`src/rtl/matmul_pkg.sv`:
```
// Shared defaults, derived bus sizes and packing helpers for the matrix-multiply core.
package matmul_pkg;

  localparam int unsigned DEF_DATA_WIDTH = 8;
  localparam int unsigned DEF_ACC_WIDTH  = 16;
  localparam int unsigned DEF_ROW_LEN1   = 3;
  localparam int unsigned DEF_COL_LEN1   = 3;
  localparam int unsigned DEF_ROW_LEN2   = 3;
  localparam int unsigned DEF_COL_LEN2   = 3;

  localparam int unsigned MAT1_SIZE   = DEF_ROW_LEN1 * DEF_COL_LEN1 * DEF_DATA_WIDTH;
  localparam int unsigned MAT2_SIZE   = DEF_ROW_LEN2 * DEF_COL_LEN2 * DEF_DATA_WIDTH;
  localparam int unsigned RESULT_SIZE = DEF_ROW_LEN1 * DEF_COL_LEN2 * DEF_ACC_WIDTH;

  function automatic int unsigned elem_idx(int unsigned row, int unsigned col,
                                           int unsigned ncols);
    return row * ncols + col;
  endfunction

  // Row-major packing with element (0,0) in the MSBs.
  function automatic int unsigned elem_lsb(int unsigned size, int unsigned row,
                                           int unsigned col, int unsigned ncols,
                                           int unsigned width);
    return size - (elem_idx(row, col, ncols) + 1) * width;
  endfunction

endpackage

```
`src/rtl/matmul_dot.sv`:
```
// Combinational unsigned dot product reduced to ACC_WIDTH.
// Clamps instead of truncating when MATMUL_SATURATE_EN is defined.
module matmul_dot
  import matmul_pkg::*;
#(
  parameter int unsigned DATA_WIDTH = DEF_DATA_WIDTH,
  parameter int unsigned ACC_WIDTH  = DEF_ACC_WIDTH,
  parameter int unsigned LEN        = DEF_COL_LEN1
) (
  input  logic [LEN*DATA_WIDTH-1:0] a_row,
  input  logic [LEN*DATA_WIDTH-1:0] b_col,
  output logic [ACC_WIDTH-1:0]      dot
);

  localparam int unsigned SUM_W = 2 * DATA_WIDTH + $clog2(LEN + 1);

  logic [SUM_W-1:0] sum;

  always_comb begin
    sum = '0;
    for (int k = 0; k < int'(LEN); k++) begin
      sum = sum + SUM_W'(a_row[(int'(LEN) - 1 - k) * int'(DATA_WIDTH) +: DATA_WIDTH])
                * SUM_W'(b_col[(int'(LEN) - 1 - k) * int'(DATA_WIDTH) +: DATA_WIDTH]);
    end
  end

  if (SUM_W > ACC_WIDTH) begin : g_reduce
`ifdef MATMUL_SATURATE_EN
    assign dot = (|sum[SUM_W-1:ACC_WIDTH]) ? '1 : sum[ACC_WIDTH-1:0];
`else
    logic unused_hi;
    assign unused_hi = ^sum[SUM_W-1:ACC_WIDTH];
    assign dot = sum[ACC_WIDTH-1:0];
`endif
  end else begin : g_widen
    assign dot = ACC_WIDTH'(sum);
  end

endmodule

```
`src/rtl/matmul_unit.sv`:
```
// Two-stage pipelined C = A x B with all dot products in parallel.
// Optional MATMUL_SATURATE_EN clamps overflowing elements to all-ones.
module matmul_unit
  import matmul_pkg::*;
#(
  parameter int unsigned DATA_WIDTH = DEF_DATA_WIDTH,
  parameter int unsigned ACC_WIDTH  = DEF_ACC_WIDTH,
  parameter int unsigned ROW_LEN1   = DEF_ROW_LEN1,
  parameter int unsigned COL_LEN1   = DEF_COL_LEN1,
  parameter int unsigned ROW_LEN2   = DEF_ROW_LEN2,
  parameter int unsigned COL_LEN2   = DEF_COL_LEN2
) (
  input  logic                                      clk,
  input  logic                                      reset,
  input  logic                                      start,
  input  logic [ROW_LEN1*COL_LEN1*DATA_WIDTH-1:0]   Mat1_in,
  input  logic [ROW_LEN2*COL_LEN2*DATA_WIDTH-1:0]   Mat2_in,
  output logic [ROW_LEN1*COL_LEN2*ACC_WIDTH-1:0]    result,
  output logic                                      result_valid
);

  localparam int unsigned M1_W  = ROW_LEN1 * COL_LEN1 * DATA_WIDTH;
  localparam int unsigned M2_W  = ROW_LEN2 * COL_LEN2 * DATA_WIDTH;
  localparam int unsigned RES_W = ROW_LEN1 * COL_LEN2 * ACC_WIDTH;

  if (COL_LEN1 != ROW_LEN2) begin : g_bad_dims
    $error("matmul_unit: COL_LEN1 must equal ROW_LEN2");
  end

  logic [M1_W-1:0]  op1_q;
  logic [M2_W-1:0]  op2_q;
  logic             s1_valid_q;
  logic [RES_W-1:0] result_d;
  logic [RES_W-1:0] result_q;
  logic             result_valid_q;

  for (genvar r = 0; r < ROW_LEN1; r++) begin : g_row
    for (genvar c = 0; c < COL_LEN2; c++) begin : g_col
      logic [COL_LEN1*DATA_WIDTH-1:0] a_row;
      logic [COL_LEN1*DATA_WIDTH-1:0] b_col;

      // A rows are contiguous; B columns are gathered element by element.
      assign a_row = op1_q[elem_lsb(M1_W, r, COL_LEN1 - 1, COL_LEN1, DATA_WIDTH)
                           +: COL_LEN1*DATA_WIDTH];
      for (genvar k = 0; k < COL_LEN1; k++) begin : g_k
        assign b_col[(COL_LEN1-1-k)*DATA_WIDTH +: DATA_WIDTH] =
            op2_q[elem_lsb(M2_W, k, c, COL_LEN2, DATA_WIDTH) +: DATA_WIDTH];
      end

      matmul_dot #(
        .DATA_WIDTH(DATA_WIDTH),
        .ACC_WIDTH (ACC_WIDTH),
        .LEN       (COL_LEN1)
      ) u_dot (
        .a_row(a_row),
        .b_col(b_col),
        .dot  (result_d[elem_lsb(RES_W, r, c, COL_LEN2, ACC_WIDTH) +: ACC_WIDTH])
      );
    end
  end

  always_ff @(posedge clk or negedge reset) begin
    if (!reset) begin
      op1_q          <= '0;
      op2_q          <= '0;
      s1_valid_q     <= 1'b0;
      result_q       <= '0;
      result_valid_q <= 1'b0;
    end else begin
      if (start) begin
        op1_q <= Mat1_in;
        op2_q <= Mat2_in;
      end
      s1_valid_q <= start;
      if (s1_valid_q) begin
        result_q <= result_d;
      end
      result_valid_q <= s1_valid_q;
    end
  end

  assign result       = result_q;
  assign result_valid = result_valid_q;

endmodule

```
`config.mk`:
```
export PLATFORM = asap7
export DESIGN_NAME = matmul_unit
export DESIGN_NICKNAME = d
export VERILOG_FILES = /design/src/rtl/matmul_pkg.sv /design/src/rtl/matmul_dot.sv /design/src/rtl/matmul_unit.sv
export SDC_FILE = /design/constraint.sdc
export NUM_CORES = 2
export LEC_CHECK = 0
export BUFFER_PORTS_ARGS = -buffer_cell BUFx2_ASAP7_75t_R
export CAP_MARGIN = 15
export CORE_ASPECT_RATIO = 2
export CORE_MARGIN = 1
export CORE_UTILIZATION = 45
export CORNER = WC
export CTS_BUF_LIST = BUFx2_ASAP7_75t_R BUFx4_ASAP7_75t_R BUFx8_ASAP7_75t_R
export CTS_CLUSTER_SIZE = 30
export DETAILED_ROUTE_END_ITERATION = 10
export GPL_TIMING_DRIVEN = 0
export PLACE_DENSITY = 0.71
export SYNTH_ARGS = -nofsm -noshare
export SYNTH_HDL_FRONTEND = slang
export SYNTH_HIERARCHICAL = 1
export SYNTH_MINIMUM_KEEP_SIZE = 0
export SYNTH_SLANG_ARGS = --single-unit
```
`constraint.sdc`:
```
# times in ps, capacitances in fF
create_clock -name clk -period 3680 [get_ports clk]
set_clock_uncertainty 10 [all_clocks]
set_input_delay 736 -clock clk [delete_from_list [all_inputs] [get_ports clk]]
set_output_delay 736 -clock clk [all_outputs]
set_load 1 [all_outputs]
```
`asap7_excerpts/config.mk`:
```
# Some lines of asap7/config.mk
# The design's config.mk overrides what is set with ?=.
export DONT_USE_CELLS          = *x1p*_ASAP7* *xp*_ASAP7*
export DONT_USE_CELLS          += SDF* ICG*
export IO_PLACER_H             ?= M4
export IO_PLACER_V             ?= M5
export PLACE_DENSITY ?= 0.60
export MIN_ROUTING_LAYER       ?= M2
export MIN_CLK_ROUTING_LAYER   ?= M4
export MAX_ROUTING_LAYER       ?= M7
```
`asap7_excerpts/tech.lef`:
```
# Some lines of asap7/lef/asap7_tech_1x_201209.lef
LAYER M2
  TYPE ROUTING ;
  DIRECTION HORIZONTAL ;
  WIDTH 0.018 ;
  PITCH 0.045 0.036 ;
END M2
LAYER M3
  TYPE ROUTING ;
  DIRECTION VERTICAL ;
  PITCH 0.036 ;
  WIDTH 0.018 ;
END M3
LAYER M4
  TYPE ROUTING ;
  DIRECTION HORIZONTAL ;
  PITCH 0.048 ;
  WIDTH 0.024 ;
END M4
LAYER M5
  TYPE ROUTING ;
  DIRECTION VERTICAL ;
  PITCH 0.048 ;
  WIDTH 0.024 ;
END M5
LAYER M6
  TYPE ROUTING ;
  DIRECTION HORIZONTAL ;
  PITCH 0.064 ;
  WIDTH 0.032 ;
END M6
LAYER M7
  TYPE ROUTING ;
  DIRECTION VERTICAL ;
  PITCH 0.064 ;
  WIDTH 0.032 ;
  TYPE ROUTING ;
  DIRECTION VERTICAL ;
END M7
# Some lines of asap7/lef/asap7sc7p5t_28_R_1x_220121a.lef
SITE asap7sc7p5t
  CLASS CORE ;
  SIZE 0.054 BY 0.270 ;
END asap7sc7p5t
```
`asap7_excerpts/setRC.tcl`:
```
# Some lines of asap7/setRC.tcl
# Resistance in kohm and capacitance in fF, per um of wire. Final timing uses extracted values instead.
set_layer_rc -layer M2 -resistance 4.62311E-02 -capacitance 1.84542E-01
set_layer_rc -layer M3 -resistance 3.63251E-02 -capacitance 1.53955E-01
set_layer_rc -layer M4 -resistance 2.03083E-02 -capacitance 1.89434E-01
set_layer_rc -layer M5 -resistance 1.93005E-02 -capacitance 1.71593E-01
set_layer_rc -layer M6 -resistance 1.18619E-02 -capacitance 1.76146E-01
set_layer_rc -layer M7 -resistance 1.25311E-02 -capacitance 1.47030E-01
set_wire_rc -signal -resistance 3.23151E-02 -capacitance 1.73323E-01
set_wire_rc -clock -resistance 5.13971E-02 -capacitance 1.44549E-01
```
`asap7_excerpts/cells.lib`:
```
/* An excerpt, not the whole library; the values are those that the flow read. It holds, for a
   selection of cell families, the type with the most total area after synthesis. It also covers
   part of the worst setup path after layout. Delay tables are given for some arcs of that path.
   Further tables are examples, with their first few index points only. Units and nominal
   conditions, the same in each file, are given once. Other cells, attributes and tables are
   omitted. */
/* asap7/lib/NLDM/asap7sc7p5t_AO_RVT_SS_nldm_211120.lib.gz */
library (asap7sc7p5t_AO_RVT_SS_nldm_211120) {
  delay_model : table_lookup;
  capacitive_load_unit (1,ff);
  leakage_power_unit : "1pW";
  time_unit : "1ps";
  voltage_unit : "1V";
  input_threshold_pct_fall : 50;
  input_threshold_pct_rise : 50;
  nom_temperature : 100;
  nom_voltage : 0.63;
  output_threshold_pct_fall : 50;
  output_threshold_pct_rise : 50;
  slew_lower_threshold_pct_fall : 10;
  slew_lower_threshold_pct_rise : 10;
  slew_upper_threshold_pct_fall : 90;
  slew_upper_threshold_pct_rise : 90;
  operating_conditions (PVT_0P63V_100C) {
    process : 1;
    temperature : 100;
    voltage : 0.63;
  }
  lu_table_template (delay_template_7x7_x1) {
    variable_1 : input_net_transition;
    variable_2 : total_output_net_capacitance;
  }
  cell (AOI211x1_ASAP7_75t_R) {
    area : 0.17496;
    pin (Y) {
      direction : output;
      function : "(!A1 * !B * !C) + (!A2 * !B * !C)";
      timing () {
        related_pin : "A2";
        timing_sense : negative_unate;
        timing_type : combinational;
        cell_fall (delay_template_7x7_x1) {
          index_1 ("5, 10, 20, 40, 80, 160, 320");
          index_2 ("0.72, 1.44, 2.88, 5.76, 11.52, 23.04, 46.08");
          values ( \
            "20.693, 27.2204, 40.0144, 65.2986, 115.621, 216.016, 416.65", \
            "22.1795, 28.7301, 41.5205, 66.8156, 117.127, 217.537, 418.15", \
            "25.3933, 31.9977, 44.7883, 70.1771, 120.42, 220.757, 421.344", \
            "32.2798, 38.9052, 51.6994, 76.8489, 127.073, 227.343, 427.948", \
            "43.2358, 51.6039, 65.8534, 91.2087, 141.285, 241.168, 441.396", \
            "58.7944, 70.0529, 88.9804, 119.217, 169.525, 268.992, 468.381", \
            "81.6399, 96.4363, 121.472, 161.223, 224.27, 324.344, 524.703" \
          );
        }
      }
    }
    pin (A1) {
      direction : input;
      capacitance : 0.760731;
    }
    pin (A2) {
      direction : input;
      capacitance : 0.842862;
    }
    pin (B) {
      direction : input;
      capacitance : 0.820116;
    }
    pin (C) {
      direction : input;
      capacitance : 0.904409;
    }
  }
}
/* asap7/lib/NLDM/asap7sc7p5t_INVBUF_RVT_SS_nldm_220122.lib.gz */
library (asap7sc7p5t_INVBUF_RVT_SS_nldm_211120) {
  cell (INVx1_ASAP7_75t_R) {
    area : 0.04374;
    leakage_power () {
      value : 707.158;
    }
    pin (Y) {
      direction : output;
      function : "!A";
    }
    pin (A) {
      direction : input;
      capacitance : 0.578766;
    }
  }
}
/* asap7/lib/NLDM/asap7sc7p5t_SEQ_RVT_SS_nldm_220123.lib */
library (asap7sc7p5t_SEQ_RVT_SS_nldm_220123) {
  cell (DFFASRHQNx1_ASAP7_75t_R) {
    area : 0.37908;
    leakage_power () {
      value : 4004.39;
    }
    pin (QN) {
      direction : output;
      function : "IQN";
    }
    pin (CLK) {
      direction : input;
      capacitance : 0.433982;
    }
    pin (D) {
      direction : input;
      capacitance : 0.527811;
    }
    pin (RESETN) {
      direction : input;
      capacitance : 0.704025;
    }
    pin (SETN) {
      direction : input;
      capacitance : 1.02641;
    }
    ff (IQN,IQNN) {
      clear : "!SETN";
      clocked_on : "CLK";
      next_state : "!D";
      preset : "!RESETN";
    }
  }
}
/* asap7/lib/NLDM/asap7sc7p5t_SIMPLE_RVT_SS_nldm_211120.lib.gz */
library (asap7sc7p5t_SIMPLE_RVT_SS_nldm_211120) {
  lu_table_template (delay_template_7x7_x1) {
    variable_1 : input_net_transition;
    variable_2 : total_output_net_capacitance;
  }
  power_lut_template (power_template_7x7_x1) {
    variable_1 : input_transition_time;
    variable_2 : total_output_net_capacitance;
  }
  cell (AND2x2_ASAP7_75t_R) {
    area : 0.08748;
    leakage_power () {
      value : 2258.46;
    }
    pin (Y) {
      direction : output;
      function : "(A * B)";
    }
    pin (A) {
      direction : input;
      capacitance : 0.447496;
    }
    pin (B) {
      direction : input;
      capacitance : 0.490388;
    }
  }
  cell (FAx1_ASAP7_75t_R) {
    area : 0.20412;
    leakage_power () {
      value : 2874.07;
    }
    pin (CON) {
      direction : output;
      function : "(!A * !B) + (!A * !CI) + (!B * !CI)";
      internal_power () {
        related_pin : "CI";
        when : "(!A * B)";
        rise_power (power_template_7x7_x1) {
          index_1 ("5, 10");
          index_2 ("0.72, 1.44");
          values ( \
            "0.164031, 0.164615", \
            "0.163031, 0.16404" \
          );
        }
      }
    }
    pin (SN) {
      direction : output;
      function : "(A * B * !CI) + (A * !B * CI) + (!A * B * CI) + (!A * !B * !CI)";
    }
    pin (A) {
      direction : input;
      capacitance : 1.68142;
    }
    pin (B) {
      direction : input;
      capacitance : 1.83977;
    }
    pin (CI) {
      direction : input;
      capacitance : 1.3961;
    }
  }
  cell (OR2x2_ASAP7_75t_R) {
    area : 0.08748;
    pin (Y) {
      direction : output;
      function : "(A) + (B)";
      timing () {
        related_pin : "A";
        timing_sense : positive_unate;
        timing_type : combinational;
        cell_fall (delay_template_7x7_x1) {
          index_1 ("5, 10, 20, 40, 80, 160, 320");
          index_2 ("1.44, 2.88, 5.76, 11.52, 23.04, 46.08, 92.16");
          values ( \
            "35.482, 40.6937, 49.3193, 64.3653, 92.7919, 148.784, 260.431", \
            "36.8618, 42.101, 50.722, 65.7727, 94.2038, 150.192, 261.849", \
            "39.4118, 44.6492, 53.2617, 68.3489, 96.7655, 152.782, 264.424", \
            "44.2834, 49.4875, 58.1488, 73.2201, 101.653, 157.664, 269.293", \
            "52.104, 57.5934, 66.4009, 81.6684, 110.13, 166.133, 277.745", \
            "62.4248, 68.1651, 77.5249, 93.1923, 121.838, 177.845, 289.44", \
            "75.6178, 81.9792, 91.8812, 108.094, 137.037, 193.357, 305.081" \
          );
        }
      }
    }
    pin (A) {
      direction : input;
      capacitance : 0.473034;
    }
    pin (B) {
      direction : input;
      capacitance : 0.486821;
    }
  }
}
```
=== After elaboration in Yosys (flattened, before gate mapping) ===
Index checks and enable logic that the tools add are counted.

* Bits in read-only memories: 0
* Memory bits (writable): 0
* Word-level logic and storage cells: 50
* Memories: 0
* Bits in registers: 290
* Output and inout bits: 145
* Input port bits: 147
* Latch bits: 0

* Multiply operators: 27
* Bitwise gates (word level): 0
* Equal/unequal tests: 0
* $lt $le $gt $ge: 0
* Multiplexer cells: 0
* Shifts and indexed selects: 0
* Add/subtract/negate cells: 18
* Div/mod/pow operators: 0
* Reductions and logical operators: 0

{| class="wikitable"
|+ Operator list
! kind !! count
|-
| $mul 8x8->16 || 27
|-
| $add 16x16->16 || 18
|}

=== Longest topological paths before layout ===
* Depth after elaboration: 3
* Gate-level depth with buffers: 29
* Mapped depth without buffers: 28

=== Cells and area by module ===
Netlist, hierarchy kept.

{| class="wikitable"
|+ By module, submodules not included
! module !! instances !! sequential area each (µm²) !! area an instance (µm²) !! cells each
|-
| matmul_dot at g_row[0].g_col[1].u_dot ... || 7 || 0.000 || 94.420 || 903
|-
| matmul_unit || 1 || 109.933 || 180.982 || 1221
|-
| matmul_dot at g_row[0].g_col[0].u_dot || 1 || 0.000 || 96.111 || 917
|-
| matmul_dot at g_row[2].g_col[2].u_dot || 1 || 0.000 || 93.574 || 892
|}

=== Worst setup path before layout ===
No wires, ideal clock.

* Path type: register to register
* From: register op2_q[50]
* To: register result_q[111], in the netlist result[111]
* Buffers on the path: 0
* Path slack: 2276.1 ps
* Clock period less this slack: 1403.9 ps
* Arrival: 1360.0 ps
* Stages on the path, launching flop included: 28
* Required time: 3636.1 ps
* Library setup time: 33.9 ps
* Path through: DFFASRHQNx1 -> INVx1 -> AND2x2 -> FAx1 -> XOR2x2 -> FAx1 -> INVx1 -> FAx1 -> INVx1 -> FAx1 -> INVx1 -> FAx1 -> INVx1 -> FAx1 -> INVx1 -> FAx1 -> INVx1 -> FAx1 -> INVx1 -> FAx1 -> MAJx2 -> AOI211x1 -> OR2x2 -> AO32x1 -> MAJx2 -> MAJx2 -> XNOR2x1 -> AO21x2

* Word-level cells in the longest chain between the ends: 3

{| class="wikitable"
|+ Ends and longest elaborated chain
! what !! line !! text
|-
| start, declared || matmul_unit.sv:31 || <nowiki>logic [M2_W-1:0] op2_q;</nowiki>
|-
| start signal, assigned || matmul_unit.sv:72 || <nowiki>op2_q <= Mat2_in;</nowiki>
|-
| $mul 8x8->16 || matmul_dot.sv:23 || <nowiki>* SUM_W'(b_col[(int'(LEN) - 1 - k) * int'(DATA_WIDTH) +: DATA_WIDTH]);</nowiki>
|-
| $add 16x16->16 (2 in a row) || matmul_dot.sv:22 || <nowiki>sum = sum + SUM_W'(a_row[(int'(LEN) - 1 - k) * int'(DATA_WIDTH) +: DATA_WIDTH])</nowiki>
|-
| named net result_d[111] || matmul_unit.sv:33 || <nowiki>logic [RES_W-1:0] result_d;</nowiki>
|-
| end signal, assigned || matmul_unit.sv:76 || <nowiki>result_q <= result_d;</nowiki>
|-
| end, declared || matmul_unit.sv:34 || <nowiki>logic [RES_W-1:0] result_q;</nowiki>
|}

The timed path passes the listed nets, and every way through them passes these cells.
A chain may end at the register's enable or synchronous reset.

=== Worst setup path after layout ===
* From: register op1_q[44]
* To: register result_q[63], in the netlist result[63]

* Word-level cells in the longest chain between the ends: 3

{| class="wikitable"
|+ Ends and longest elaborated chain
! what !! line !! text
|-
| start, declared || matmul_unit.sv:30 || <nowiki>logic [M1_W-1:0] op1_q;</nowiki>
|-
| start signal, assigned || matmul_unit.sv:71 || <nowiki>op1_q <= Mat1_in;</nowiki>
|-
| $mul 8x8->16 || matmul_dot.sv:23 ||
|-
| $add 16x16->16 (2 in a row) || matmul_dot.sv:22 ||
|-
| named net result_d[63] || matmul_unit.sv:33 ||
|}

The timed path passes the listed nets, and every way through them passes these cells.

=== Cells and area after synthesis, for the excerpt's cell types ===
{| class="wikitable"
|+ Instances and area
! cell type !! count !! total area (µm²)
|-
| FAx1 || 1332 || 271.888
|-
| AND2x2 || 1686 || 147.491
|-
| INVx1 || 2711 || 118.579
|-
| DFFASRHQNx1 || 290 || 109.933
|-
| OR2x2 || 44 || 3.849
|-
| AOI211x1 || 8 || 1.400
|-
| types not in the excerpt (42) || 3280 || 378.468
|-
| all cells || 9351 || 1031.608
|}

=== Cell delays on the worst setup path of the routed design ===
With extracted wires. A load is pins plus wire; the timer also models wire resistance, so a delay can differ from the table's value at that load.

* Path type: register to register
* Launch clock arrival: 142.0 ps

{| class="wikitable"
|+ Arc by arc
! cell type !! pins !! edge in and out !! wire delay to the input (ps) !! slew at the input (ps) !! fanout !! output load (fF) !! arc delay (ps) !! output arrival (ps)
|-
| DFFASRHQNx1 || CLK->QN || rise->fall || 0.0 || 28.1 || 2 || 3.02 || 113.1 || 255.1
|-
| INVx1 || A->Y || fall->rise || 0.5 || 61.9 || 9 || 14.55 || 117.7 || 373.4
|-
| BUFx2 || A->Y || rise->rise || 1.2 || 223.5 || 10 || 9.87 || 96.9 || 471.5
|-
| AND2x2 || A->Y || rise->rise || 3.3 || 83.2 || 1 || 2.02 || 47.5 || 522.4
|-
| FAx1 || B->SN || rise->fall || 0.1 || 24.2 || 2 || 2.02 || 102.1 || 624.6
|-
| XOR2x2 || A->Y || fall->rise || 0.1 || 100.7 || 1 || 1.77 || 72.1 || 696.8
|-
| FAx1 || A->SN || rise->fall || 0.1 || 23.9 || 1 || 0.64 || 60.8 || 757.7
|-
| INVx1 || A->Y || fall->rise || 0.0 || 38.2 || 1 || 1.82 || 28.8 || 786.5
|-
| FAx1 || A->SN || rise->fall || 0.1 || 35.8 || 1 || 0.64 || 63.8 || 850.5
|-
| INVx1 || A->Y || fall->rise || 0.0 || 38.2 || 1 || 1.82 || 28.8 || 879.3
|-
| FAx1 || A->SN || rise->fall || 0.1 || 35.7 || 1 || 0.68 || 65.0 || 944.4
|-
| INVx1 || A->Y || fall->rise || 0.1 || 40.1 || 1 || 1.88 || 29.9 || 974.4
|-
| [... 5 more ...] || - || - || - || - || - || - || - || -
|-
| INVx1 || A->Y || rise->fall || 0.0 || 57.6 || 1 || 1.71 || 29.2 || 1237.0
|-
| FAx1 || A->CON || fall->rise || 0.1 || 31.5 || 2 || 1.81 || 50.8 || 1287.9
|-
| INVx1 || A->Y || rise->fall || 0.1 || 82.0 || 1 || 1.73 || 34.9 || 1322.9
|-
| FAx1 || A->CON || fall->rise || 0.1 || 37.7 || 2 || 2.74 || 64.2 || 1387.2
|-
| MAJx2 || B->Y || rise->rise || 0.7 || 109.0 || 2 || 2.27 || 66.5 || 1454.4
|-
| AOI211x1 || A2->Y || rise->fall || 0.3 || 28.9 || 1 || 0.98 || 30.8 || 1485.5
|-
| OR2x2 || A->Y || fall->fall || 0.1 || 36.4 || 2 || 1.65 || 44.1 || 1529.7
|-
| AO32x1 || A3->Y || fall->fall || 0.2 || 18.8 || 2 || 2.63 || 60.5 || 1590.4
|-
| MAJx2 || C->Y || fall->fall || 0.5 || 38.0 || 1 || 1.13 || 49.2 || 1640.1
|-
| MAJx2 || C->Y || fall->fall || 0.1 || 17.3 || 1 || 1.42 || 44.7 || 1684.8
|-
| XNOR2x1 || A->Y || fall->rise || 0.1 || 22.8 || 1 || 2.21 || 29.6 || 1714.6
|-
| AO21x1 || A2->Y || rise->rise || 0.6 || 44.2 || 1 || 0.71 || 35.5 || 1750.7
|}

* Arrival: 1750.8 ps
* Required time: 3774.4 ps
* Path slack: 2023.6 ps

==> impl_results.html <==
<table>
<tr><th>Metric</th><th>Value</th></tr>
<tr><th colspan="2">Yosys</th></tr>
<tr><td>Most used flip-flop cell after synthesis</td><td>DFFASRHQNx1_ASAP7_75t_R</td></tr>
<tr><td>Synthesized area</td><td>1030 µm²</td></tr>
<tr><td>Main combinational cell family by area after synthesis</td><td>adder cells</td></tr>
<tr><td>Portion of the post-synthesis area used by sequential elements</td><td>0.107</td></tr>
<tr><td>Library cells used by synthesis</td><td>48</td></tr>
<tr><td>Post-synthesis async set-or-reset flop share</td><td>1.00</td></tr>
<tr><td>Average footprint of a synthesized cell</td><td>0.110 µm²</td></tr>
<tr><td>Yosys synthesis warning count</td><td>41</td></tr>
<tr><td>Arithmetic-cell share of the synthesized area counting full adders, half adders and majority gates</td><td>0.286</td></tr>
<tr><td>XOR/XNOR Fraction of Synth Area</td><td>0.150</td></tr>
<tr><td>Post-synthesis compound-gate area fraction</td><td>0.0578</td></tr>
<tr><td>Cells after Synth</td><td>9351</td></tr>
<tr><td>Register bit total from synthesis</td><td>290</td></tr>
<tr><td>Fraction of the mapped netlist area in simple logic gates</td><td>0.245</td></tr>
<tr><th colspan="2">Clocking</th></tr>
<tr><td>Clock-pin slew on the worst setup and hold paths</td><td>28 ps</td></tr>
<tr><td>Post CTS Setup Buffer Count</td><td>0</td></tr>
<tr><td>CTS Hold Buffers Added</td><td>0</td></tr>
<tr><td>Number of clock sinks</td><td>290</td></tr>
<tr><td>TritonCTS clock tree</td><td>built</td></tr>
<tr><td>Clock latency on the worst-skew pair</td><td>142 ps</td></tr>
<tr><td>Number of CTS-inserted buffers</td><td>37</td></tr>
<tr><td>Clock root buffer</td><td>BUFx8_ASAP7_75t_R</td></tr>
<tr><td>H-Tree Depth</td><td>2</td></tr>
<tr><td>Maximum clock path buffer count</td><td>3</td></tr>
<tr><td>Post-cts gate resize count</td><td>0</td></tr>
<tr><th colspan="2">Critical path</th></tr>
<tr><td>Maximum net fanout on the critical path</td><td>10</td></tr>
<tr><td>Type of the worst setup path</td><td>flip-flop to flip-flop</td></tr>
<tr><td>Worst EP arrival</td><td>1751 ps</td></tr>
<tr><td>Worst Setup Start Kind</td><td>flip-flop</td></tr>
<tr><td>Capturing element type of the critical path</td><td>flip-flop</td></tr>
<tr><td>Critical path data required time</td><td>3774 ps</td></tr>
<tr><td>Number of buffers and inverters on the critical path</td><td>9</td></tr>
<tr><td>Kind of cell adding the most delay to the critical path</td><td>adder cells</td></tr>
<tr><td>Cell occurring most often along the worst timing path</td><td>FAx1_ASAP7_75t_R</td></tr>
<tr><td>Slowest stage cell, crit path</td><td>INVx1_ASAP7_75t_R</td></tr>
<tr><td>Delay of the slowest cell on the worst path</td><td>118 ps</td></tr>
<tr><th colspan="2">Placement</th></tr>
<tr><td>Gp weighted congestion</td><td>0.652</td></tr>
<tr><td>Number of I/O port buffers</td><td>291</td></tr>
<tr><td>DP Wirelength</td><td>24.2 mm</td></tr>
<tr><th colspan="2">Global route</th></tr>
<tr><td>Remaining global-route overflow</td><td>0</td></tr>
<tr><td>Via count of the first global-routing pass</td><td>73100</td></tr>
<tr><td>Global-route wire length before repair</td><td>40.7 mm</td></tr>
<tr><td>Gr usage total</td><td>0.133</td></tr>
<tr><td>Maximum number of pins on one net before global-route repair</td><td>73</td></tr>
<tr><th colspan="2">Hold path</th></tr>
<tr><td>Worst Hold Class</td><td>flip-flop to flip-flop</td></tr>
<tr><th colspan="2">Detailed routing</th></tr>
<tr><td>Post-detailed-route wirelength per cell</td><td>2.54 µm</td></tr>
<tr><td>Total Routed Length</td><td>27.1 mm</td></tr>
<tr><td>Vias</td><td>71100</td></tr>
<tr><td>Detailed-route vias per instance</td><td>6.67</td></tr>
<tr><td>First-pass DRT Iterations</td><td>5</td></tr>
<tr><td>M3 Routed Length</td><td>15.7 mm</td></tr>
<tr><td>M4 WL post-DR</td><td>2.85 mm</td></tr>
<tr><td>Antenna viol nets, final</td><td>0</td></tr>
<tr><td>First-iteration detailed-routing DRC count</td><td>1603</td></tr>
<tr><td>DRC violations left</td><td>0</td></tr>
<tr><td>Routed length on M2</td><td>6.62 mm</td></tr>
<tr><th colspan="2">Final layout</th></tr>
<tr><td>Diode count</td><td>0</td></tr>
<tr><td>Nets</td><td>11500</td></tr>
<tr><td>Area growth from synthesis to final layout</td><td>6.65%</td></tr>
<tr><td>Most common library cell in the layout ignoring fill and taps</td><td>INVx1_ASAP7_75t_R</td></tr>
<tr><td>Most frequent cells in the layout</td><td>INVx1_ASAP7_75t_R, AND2x2_ASAP7_75t_R, FAx1_ASAP7_75t_R</td></tr>
<tr><td>Fraction of final layout cells sized beyond drive strength 1</td><td>0.382</td></tr>
<tr><th colspan="2">Floorplanning</th></tr>
<tr><td>Starting density of the core</td><td>0.452</td></tr>
<tr><td>Core area</td><td>2280 µm²</td></tr>
<tr><td>Die Wd</td><td>35.9 µm</td></tr>
<tr><td>Vertical extent of the die</td><td>69.7 µm</td></tr>
<tr><td>DIE AREA</td><td>2500 µm²</td></tr>
<tr><td>Rows</td><td>250</td></tr>
<tr><td>Top Ports</td><td>292</td></tr>
<tr><th colspan="2">STA</th></tr>
<tr><td>Relative slew margins</td><td>0.0108</td></tr>
<tr><td>Final Hold Fails</td><td>0</td></tr>
<tr><td>Fmax achieved</td><td>604 MHz</td></tr>
<tr><td>Fin crit period</td><td>1656 ps</td></tr>
<tr><td>Sum of negative setup slack</td><td>0 ps</td></tr>
<tr><td>Setup repair after global routing missed its margin</td><td>no</td></tr>
<tr><td>Max Slew Vio Count</td><td>0</td></tr>
<tr><td>Transition at the pin with the smallest max-transition slack</td><td>317 ps</td></tr>
<tr><td>Final Setup Violations</td><td>0</td></tr>
<tr><td>Final clock period utilization by the worst path</td><td>0.450</td></tr>
<tr><th colspan="2">Run status</th></tr>
<tr><td>Outcome</td><td>finished, final reports clean</td></tr>
<tr><th colspan="2">Run</th></tr>
<tr><td>Number of maximum-capacitance constraint violations</td><td>0</td></tr>
</table>
==> state kept, by name (all words and copies together), names as in the netlist <==
name,flops
result,144
s1_valid_q,1
op1_q,72
result_valid,1
op2_q,72
==> cell usage after synthesis, types with 2 or more instances <==
master                   instances  share of area
AND2x2_ASAP7_75t_R            1686           0.14
AND2x4_ASAP7_75t_R              27         0.0038
AND3x1_ASAP7_75t_R             196          0.017
AND4x1_ASAP7_75t_R             119          0.012
AND5x1_ASAP7_75t_R              11         0.0012
AO21x1_ASAP7_75t_R             316          0.027
AO21x2_ASAP7_75t_R              62         0.0061
AO221x1_ASAP7_75t_R             10         0.0014
AO22x1_ASAP7_75t_R              10         0.0013
AO32x1_ASAP7_75t_R              18         0.0020
AOI211x1_ASAP7_75t_R             8         0.0014
AOI21x1_ASAP7_75t_R             42         0.0047
AOI221x1_ASAP7_75t_R             9         0.0018
BUFx12f_ASAP7_75t_R              8         0.0020
BUFx2_ASAP7_75t_R              399          0.028
BUFx3_ASAP7_75t_R               29         0.0025
BUFx4f_ASAP7_75t_R              14         0.0016
BUFx6f_ASAP7_75t_R              34         0.0048
DFFASRHQNx1_ASAP7_75t_R        290           0.11
FAx1_ASAP7_75t_R              1332           0.26
INVx1_ASAP7_75t_R             2711           0.11
MAJx2_ASAP7_75t_R              180          0.023
NAND2x1_ASAP7_75t_R            316          0.027
NAND3x2_ASAP7_75t_R              8         0.0023
NOR2x1_ASAP7_75t_R             333          0.028
NOR2x2_ASAP7_75t_R               7        0.00099
NOR3x1_ASAP7_75t_R              10         0.0016
OA211x2_ASAP7_75t_R              3        0.00034
OA21x2_ASAP7_75t_R              47         0.0046
OAI21x1_ASAP7_75t_R             41         0.0046
OAI22x1_ASAP7_75t_R             15         0.0021
OR2x2_ASAP7_75t_R               44         0.0037
OR3x1_ASAP7_75t_R               39         0.0033
OR4x1_ASAP7_75t_R                2        0.00020
OR5x1_ASAP7_75t_R                9         0.0010
XNOR2x1_ASAP7_75t_R             50         0.0085
XNOR2x2_ASAP7_75t_R            608          0.095
XOR2x1_ASAP7_75t_R              32         0.0054
XOR2x2_ASAP7_75t_R             267          0.042
==> path summary, 6_finish.rpt <==
check,slack [ps],cells past startpoint,end,start
max,2024,28,result[63]$_DFFE_PN0P_,op1_q[44]$_DFFE_PN0P_
min,102,2,op1_q[45]$_DFFE_PN0P_,op1_q[45]$_DFFE_PN0P_
max reg2reg,2024,28,result[63]$_DFFE_PN0P_,op1_q[44]$_DFFE_PN0P_
min reg2reg,102,2,op1_q[45]$_DFFE_PN0P_,op1_q[45]$_DFFE_PN0P_
max in group asynchronous,2679,5,result[123]$_DFFE_PN0P_,reset
min in group asynchronous,597,1,result[55]$_DFFE_PN0P_,reset
==> through the flow <==
stage               area [µm²]  hold WS [ps]   util  worst slack, ps  std cells
CTS                       1100           102  0.482             1991      10700
finish                    1100           102  0.482             2024      10700
floorplan                 1040          97.7      -             2276       9640
global route              1100           105  0.482             1926      10700
global placement          1080           101  0.475             1817      10600
detailed placement        1090           102  0.478             2003      10600
==> layer usage <==
layer	up-vias	GRT usage	share of wire
M1	24500	-	-
M2	41600	0.229	0.24
M3	4161	0.324	0.58
M4	764	0.0291	0.11
M5	16	0.0534	0.066
M6	9	0.000450	0.0010
M7	-	0.000743	0.00089
==> tightest hold or removal path, cell delays in order (launching register included) <==
cell and delay (ps):
DFFASRHQNx1_ASAP7_75t_R 86, NOR2x1_ASAP7_75t_R 22, AO21x1_ASAP7_75t_R 27
==> cell type report <==
type,instances,area [µm²]
Fill cell,11800,1180
Multi-Input combinational cell,5864,763
Inverter,2712,119
Sequential cell,290,110
Buffer,484,40.3
Timing Repair Buffer,324,28.3
Tap cell,626,18.3
Tie cell,290,12.7
Clock buffer,46,7.74
Clock inverter,19,1.49
==> kinds of logic after synthesis <==
kind of cell,count (synthesis)
AO/OA/AOI/OAI,584
XOR/XNOR,957
adder cells (fa/ha/maj),1512
buffers and inverters,3196
flip-flops,290
other,1
AND/OR/NAND/NOR,2811
Power is not shown: default switching activity piles up to over one toggle a cycle in this logic, so the estimate is an artifact.
